## src/rtl/ut_control_unit.sv

```systemverilog
`default_nettype none
// ============================================================================
// ut_control_unit -- multi-cycle fetch/decode/execute sequencer for the UT
//                    accumulator processor.
// Revision: 1.0
// ============================================================================
module ut_control_unit #(
  parameter int ADDR_WIDTH = 6
) (
  input  logic                  clk,
  input  logic                  rst,
  input  logic                  ce,
  input  logic [ADDR_WIDTH+1:0] mem_data_in,
  input  logic                  carry_in,
  output logic [ADDR_WIDTH-1:0] mem_addr,
  output logic                  mem_en,
  output logic                  mem_we,
  output logic                  load_acc,
  output logic                  alu_sel,
  output logic                  load_carry,
  output logic                  clear_carry,
  output logic [ADDR_WIDTH-1:0] pc_out
);

  localparam int IW = ADDR_WIDTH + 2;

  typedef enum logic [2:0] {
    S_FETCH   = 3'd0,
    S_DECODE  = 3'd1,
    S_OPERAND = 3'd2,
    S_EXEC    = 3'd3,
    S_STORE   = 3'd4,
    S_JUMP    = 3'd5
  } state_t;

  state_t                state, state_nxt;
  logic [ADDR_WIDTH-1:0] pc, pc_nxt;
  logic [IW-1:0]         ir, ir_nxt;

  logic [1:0]            opcode;
  logic [ADDR_WIDTH-1:0] target;

  logic [ADDR_WIDTH-1:0] addr_d;
  logic                  en_d, we_d, acc_d, sel_d, lc_d, cc_d;
  logic                  active;

  assign opcode = ir[IW-1:IW-2];
  assign target = ir[ADDR_WIDTH-1:0];

  always_ff @(posedge clk) begin
    if (rst) begin
      state <= S_FETCH;
      pc    <= '0;
      ir    <= '0;
    end else if (ce) begin
      state <= state_nxt;
      pc    <= pc_nxt;
      ir    <= ir_nxt;
    end
  end

  always_comb begin
    state_nxt = S_FETCH;
    pc_nxt    = pc;
    ir_nxt    = ir;
    addr_d    = pc;
    en_d      = 1'b0;
    we_d      = 1'b0;
    acc_d     = 1'b0;
    sel_d     = 1'b0;
    lc_d      = 1'b0;
    cc_d      = 1'b0;
    case (state)
      S_FETCH: begin
        en_d      = 1'b1;
        state_nxt = S_DECODE;
      end
      S_DECODE: begin
        ir_nxt = mem_data_in;
        pc_nxt = pc + ADDR_WIDTH'(1);
        case (mem_data_in[IW-1:IW-2])
          2'b10:   state_nxt = S_STORE;
          2'b11:   state_nxt = S_JUMP;
          default: state_nxt = S_OPERAND;
        endcase
      end
      S_OPERAND: begin
        addr_d    = target;
        en_d      = 1'b1;
        state_nxt = S_EXEC;
      end
      S_EXEC: begin
        addr_d = target;
        acc_d  = 1'b1;
        sel_d  = opcode[0];
        lc_d   = (opcode == 2'b01);
      end
      S_STORE: begin
        addr_d = target;
        en_d   = 1'b1;
        we_d   = 1'b1;
      end
      S_JUMP: begin
        addr_d = target;
        // A set carry means "condition failed": fall through and consume it.
        if (carry_in) cc_d   = 1'b1;
        else          pc_nxt = target;
      end
      default: state_nxt = S_FETCH;
    endcase
  end

  // Strobes are suppressed whenever the state cannot advance.
  assign active      = ce & ~rst;
  assign mem_en      = en_d  & active;
  assign mem_we      = we_d  & active;
  assign load_acc    = acc_d & active;
  assign load_carry  = lc_d  & active;
  assign clear_carry = cc_d  & active;
  assign mem_addr    = rst ? '0 : addr_d;
  assign alu_sel     = rst ? 1'b0 : sel_d;
  assign pc_out      = pc;

endmodule
`default_nettype wire

```

## config.mk

```make
export PLATFORM = ihp-sg13g2
export DESIGN_NAME = ut_control_unit
export DESIGN_NICKNAME = d
export VERILOG_FILES = /design/src/rtl/ut_control_unit.sv
export SDC_FILE = /design/constraint.sdc
export NUM_CORES = 1
export LEC_CHECK = 0
export BUFFER_PORTS_ARGS = -buffer_cell sg13g2_buf_2
export CORE_AREA = 18 18 81 84
export CTS_BUF_LIST = sg13g2_buf_4
export DETAILED_ROUTE_END_ITERATION = 8
export DIE_AREA = 0 0 99 102
export GPL_TIMING_DRIVEN = 0
export PLACE_DENSITY = 0.86
export SYNTH_ARGS = -nofsm -noshare
export SYNTH_HDL_FRONTEND = slang
export SYNTH_SLANG_ARGS = --single-unit
```

## constraint.sdc

```tcl
create_clock -name clk -period 2.5 [get_ports clk]
set_input_delay 0.25 -clock clk [delete_from_list [all_inputs] [get_ports clk]]
set_output_delay 0.25 -clock clk [all_outputs]
set_load 0.005 [all_outputs]
```

==> impl_metrics.yaml, run 1 <==
run_status:
  outcome: "finished, final reports clean"
worst_setup_path:
  worst-path-buf-inv: 3
  slowest_delay_ns: 0.28
  worstSetupPathType: "reg -> out"
  worstPathMaxFanout: 8
  required_ns: 2.25
  arrival_ns: 1.25
  crit_path_top_delay_cell: "xor2_1"
  end_kind: "primary output"
  crit_family: "buffers and inverters"
  crit_chain: "buf_16 > buf_1 > xor2_1 > nand2_1 > a21oi_1 > buf_2"
  critPathLaunchType: "flip-flop"
layout:
  fin_nets: 212
  seq_area_um2: 833
  flow.area_growth_from_synthesis_pct: 26.1
  fill_cells: 219
  antenna_cells: 0
  stdcell_count: 201
  multiInputGateArea_mm2: 0.00102
  drive_above_1_share_pct: 19.9
sta:
  finalMaxSlewViolations: 0
  period_share_pct: 59.9
  finalHoldViolCount: 0
  fin_setup_tns_ns: 0
  clock-skew-final_ns: 0.00177
  worst_slack_ns: 1.00
  slew_headroom_pct: 90.5
  rsz0062_at_grt: "no"
  drv_fanout: 0
  finalSetupViolCount: 0
  worstMarginPinSlew_ns: 0.238
  min_period_ns: 1.50
  max_freq_ghz: 0.668
global_routing:
  antenna_found_initial: 0
  grt.total_usage_pct: 6.15
  grt_overflow: 0
  grt_first_pass_wirelength_um: 6730
  grt_max_degree: 9
  first_global_vias: 1060
power_and_ir_drop:
  p_comb_share_pct: 8.6
  ir_worst_vdd_mv: 2.20
  p_switching_uw: 96.0
  clock_power_share_pct: 24.5
  p_seq_share_pct: 67.0
  cellLeakagePower_nw: 106
  power_density_mw_per_mm2: 229
  swShare_pct: 16.8
  p_int_uw: 475
place:
  dpl.cell_count: 193
  finalWeightedCongestion: 0.474
  dp_hpwl_um: 3360
  portBuffers: 28
  post-place-ws_ns: 1.21
logic_synthesis:
  syn_area_mm2: 0.00198
  synth_area_per_cell_um2: 14.0
  synthCells: 141
  synth-compound-area-share_pct: 19.6
  synthDistinctLibCells: 30
  ys_top_cells_by_area: "dfrbpq_1, nand2_1, a21oi_1, o21ai_1, nor2b_1"
  synth_seq_cells: 17
  synth_top_cell_by_area: "dfrbpq_1"
  synth_comb_area_leader: "simple AND/OR/NAND/NOR gates"
  synthFlopType: "dfrbpq_1"
  synth-xor-area-share_pct: 1.47
  synth_warnings: 1
  muxShareOfSynthArea_pct: 0.917
  synthMostInstantiatedCell: "nand2_1"
  synth_common_cells: "nand2_1, a21oi_1, dfrbpq_1"
  yosys.area.top_type_share_pct: 42.1
  synth-seq-area-share_pct: 42.1
  synth-simple-area-share_pct: 29.6
detailed_routing:
  dr_wl_metal4_um: 273
  routedWlPerCell_um: 20.1
  ant_nets: 0
  drtIter0Drc: 89
  routed_wl_um: 4050
  routed_via_density: 5.58
  wl_metal2_um: 2270
  vias: 1121
  post-route-drc-count: 0
  dr.pass1.iters: 4
  wl_metal3_um: 1470
clocking:
  cts_resized: 0
  cts-buffers-inserted: 5
  cts_max_path_buffers: 2
  cts_tree: "built"
  clockRootBuffer: "buf_4"
  cts.sinks: 17
  htreeDepth: 2
  cts.clk_slew.worst_paths_ns: 0.04
  ctsHoldBuffers: 0
  insertion_delay_ns: 0.18
  post-cts-setup-buffer-count: 0
floorplan:
  fp-row-count: 17
  ios: 30
  initial_utilization_pct: 49.4
  taps: 0
  fp.dieH_um: 102
  die_w_um: 99
  coreArea_mm2: 0.00401
  die_area_mm2: 0.0101
job:
  cap_viol_max_count: 0
min_path:
  holdCritPathClass: "in -> reg"
[power groups by stage]
stage | clock network (mW) | registers (mW) | logic, mW
4_1_cts | 0.145 | 0.382 | 0.0487
3_3_place_gp | 0 | 0.387 | 0.0434
6_report | 0.140 | 0.382 | 0.0488
3_5_place_dp | 0 | 0.386 | 0.0484
5_1_grt | 0.160 | 0.383 | 0.0548
2_1_floorplan | 0 | 0.386 | 0.0297
[cells in the final DEF, fill, tap and decap left out, types with 2 or more instances in the layout]
cell and n:
inv_1 8, or2_1 2, buf_4 5, o21ai_1 10, nand2b_1 4, nor3_1 5, a22oi_1 6, nor2b_1 8
nand3_1 4, and2_1 3, dfrbpq_1 17, nor2_1 3, buf_2 29, a21oi_1 21, tiehi 17, nand2_1 30
nand4_1 2, buf_1 13, nand3b_1 2
[worst paths after layout]
check                   startpoint               endpoint  slack, ns  depth (start not counted)
max          state[1]$_SDFFE_PP0P_            mem_addr[1]       1.00                          6
min                 mem_data_in[1]     ir[1]$_SDFFE_PP0P_       0.24                          3
max reg2reg  state[1]$_SDFFE_PP0P_  state[1]$_SDFFE_PP0P_       1.40                          6
min reg2reg     ir[7]$_SDFFE_PP0P_     ir[7]$_SDFFE_PP0P_       0.31                          2
[layer usage]
metal | global-route usage (%) | vias up | share of wire (%)
Metal5 | 0 | - | 0.86
Metal4 | 0.0470 | 3 | 6.7
Metal3 | 8.29 | 50 | 36
Metal2 | 17.2 | 469 | 56
Metal1 | - | 599 | -
[sequential cells by signal (all words and copies together), names as in the netlist]
| signal | flops |
|---|---|
| ir | 8 |
| state | 3 |
| pc_out | 6 |
[tightest hold or removal path: stages]
cell and delay (ns):
buf_2 0.06, nand2_1 0.03, a21oi_1 0.05
[area by class of cell]
cell class | instances | share of cell area (%)
multi-input combinational | 111 | 40.9
clock buffer | 5 | 2.91
sequential | 17 | 33.4
buffer | 7 | 3.63
timing repair buffer | 36 | 12.5
clock inverter | 3 | 0.654
tie | 17 | 4.94
inverter | 5 | 1.09
[cells by family after synthesis]
| logic type | after synthesis |
|---|---|
| other | 1 |
| AO/OA/AOI/OAI | 40 |
| XOR/XNOR | 2 |
| buffers and inverters | 12 |
| AND/OR/NAND/NOR | 68 |
| flip-flops | 17 |
| multiplexers | 1 |
[per-stage QoR]
step,hold WS (ns),util (%),instance area [µm²],power [mW]
floorplan,0.278,-,2100,0.415
global placement,0.292,58.6,2350,0.430
detailed placement,0.303,60.0,2410,0.435
CTS,0.228,62.3,2500,0.576
global route,0.220,62.3,2500,0.597
finish,0.236,62.3,2500,0.571
(Power assumes the default switching activity.)
==> run 2: changes to the inputs <==
==> constraint.sdc (replaced) <==
create_clock -name clk -period 1.4 [get_ports clk]
set_input_delay 0.14 -clock clk [delete_from_list [all_inputs] [get_ports clk]]
set_output_delay 0.14 -clock clk [all_outputs]
set_load 0.005 [all_outputs]
==> run 2 against run 1 <==
Compared with the run above:
- count of clock-buffer cells in the layout did not move
- sequential share of layout area fell by 0.38 points
- utilization rose by 0.72 points
- sequential power rose by 79%
- critical path depth rose by 1
- register-to-register slack got worse by 1.1 ns
- total power rose by 79%
- final cell count rose by 1.5%
==> impl_metrics.yaml, run 2 (synthesis gave the netlist of run 1 again) <==
clocking:
  cts.sinks: 17
  cts.clk_slew.worst_paths_ns: 0.04
  cts-buffers-inserted: 5
  cts_max_path_buffers: 2
  cts_tree: "built"
  htreeDepth: 2
  ctsHoldBuffers: 0
  clockRootBuffer: "buf_4"
  insertion_delay_ns: 0.18
layout:
  regMostFlops: "ir"
  drive_above_1_share_pct: 21.6
  antenna_cells: 0
  fin_nets: 215
  largest_reg_flops: 8
  mostFrequentLayoutCell: "buf_2"
  fill_cells: 218
  flow.area_growth_from_synthesis_pct: 27.6
  final_cell_mix: "buf_2, nand2_1, a21oi_1, dfrbpq_1, tiehi"
detailed_routing:
  vias: 1142
  drtIter0Drc: 84
  routed_wl_um: 4090
  ant_nets: 0
  routed_via_density: 5.60
  routedWlPerCell_um: 20.1
  dr.pass1.iters: 4
  post-route-drc-count: 0
worst_setup_path:
  required_ns: 1.26
  slowest_delay_ns: 0.23
  worstSetupPathType: "reg -> out"
  critPathLaunchType: "flip-flop"
  arrival_ns: 1.11
  worstPathMaxFanout: 8
  worst-path-buf-inv: 4
  crit_path_top_delay_cell: "dfrbpq_1"
  end_kind: "primary output"
  crit_chain: "buf_16 > buf_2 > xor2_1 > buf_2 > nand2_1 > a21oi_1 > buf_2"
  crit_family: "buffers and inverters"
  path_common_cell: "buf_2"
power_and_ir_drop:
  power_density_mw_per_mm2: 405
  ir_worst_vdd_mv: 4.06
  cellLeakagePower_nw: 104
  power.total_mw: 1.02
floorplan:
  taps: 0
  fp.dieH_um: 102
  ios: 30
  die_area_mm2: 0.0101
  coreArea_mm2: 0.00401
  die_w_um: 99
  fp-row-count: 17
  initial_utilization_pct: 49.4
sta:
  clock-skew-final_ns: 0.00176
  slew_headroom_pct: 91.6
  finalMaxSlewViolations: 0
  drv_fanout: 0
  min_period_ns: 1.25
  worstMarginPinSlew_ns: 0.212
  finalHoldViolCount: 0
  rsz0062_at_grt: "no"
  fin_setup_tns_ns: 0
  period_share_pct: 89.0
  finalSetupViolCount: 0
  max_freq_ghz: 0.802
global_routing:
  grt_max_degree: 9
  grt_first_pass_wirelength_um: 6730
  grt_overflow: 0
  antenna_found_initial: 0
  first_global_vias: 1060
  grt.total_usage_pct: 6.15
place:
  dp_hpwl_um: 3360
  portBuffers: 28
  finalWeightedCongestion: 0.474
job:
  cap_viol_max_count: 0
min_path:
  holdCritPathClass: "in -> reg"
run_status:
  outcome: "finished, final reports clean"
## run 2: changes by cell type in the layout (fill, tap and decap cells not counted)
| cell | previous run | this run |
|---|---|---|
| buf_2 | 29 | 33 |
| buf_1 | 13 | 12 |
## run 2: cell type report
type | count | area, µm² | area share [%]
tie | 17 | 123 | 4.89
timing repair buffer | 39 | 341 | 13.5
clock buffer | 5 | 72.6 | 2.87
buffer | 7 | 90.7 | 3.59
multi-input combinational | 111 | 1020 | 40.4
inverter | 5 | 27.2 | 1.08
sequential | 17 | 833 | 33.0
clock inverter | 3 | 16.3 | 0.647
## run 2: final timing paths
check / start / to / slack (ns) / cells after the start
setup / recovery: state[1]$_SDFFE_PP0P_ / mem_addr[1] / 0.15 / 7
hold / removal: mem_data_in[1] / ir[1]$_SDFFE_PP0P_ / 0.12 / 3
setup reg to reg: state[1]$_SDFFE_PP0P_ / ir[4]$_SDFFE_PP0P_ / 0.31 / 6
hold reg to reg: ir[7]$_SDFFE_PP0P_ / ir[7]$_SDFFE_PP0P_ / 0.31 / 2
## run 2: what timing repair did
item | in CTS | in global routing
setup buffers | 0 | 3
hold endpoints to repair | 0 | 0
setup endpoints to repair | 0 | 6
resized for setup | 0 | 2
## run 2: per-stage QoR
step                      setup slack, ns  area, µm²  hold WS, ns  instances  utilization (%)
after global placement              0.358       2350        0.292        185             58.6
after global routing               0.0231       2530        0.110        204             63.0
after floorplan                     0.457       2100        0.245        157                -
after CTS                         0.00803       2500        0.118        201             62.3
after detailed placement            0.219       2410        0.303        193             60.0
final                               0.153       2530        0.124        204             63.0
## run 2: worst reg2reg max path: stages (launching register included)
cell,delay [ns]
dfrbpq_1,0.21
buf_16,0.09
nand3b_1,0.20
nor2_2,0.10
buf_1,0.19
nand2_1,0.10
a21oi_1,0.07
## run 2: layer usage
metal   GRT usage (%)  wire length (µm)  up-vias
Metal1              -                 -      606
Metal2           17.2              2290      481
Metal3           8.29              1510       55
Metal4         0.0470               294        0
Metal5              0                 0        -
## run 2: where the power goes
group / switching (mW) / internal [mW]
Combinational: 0.0522 / 0.0383
Sequential: 0.00815 / 0.674
Clock: 0.113 / 0.137
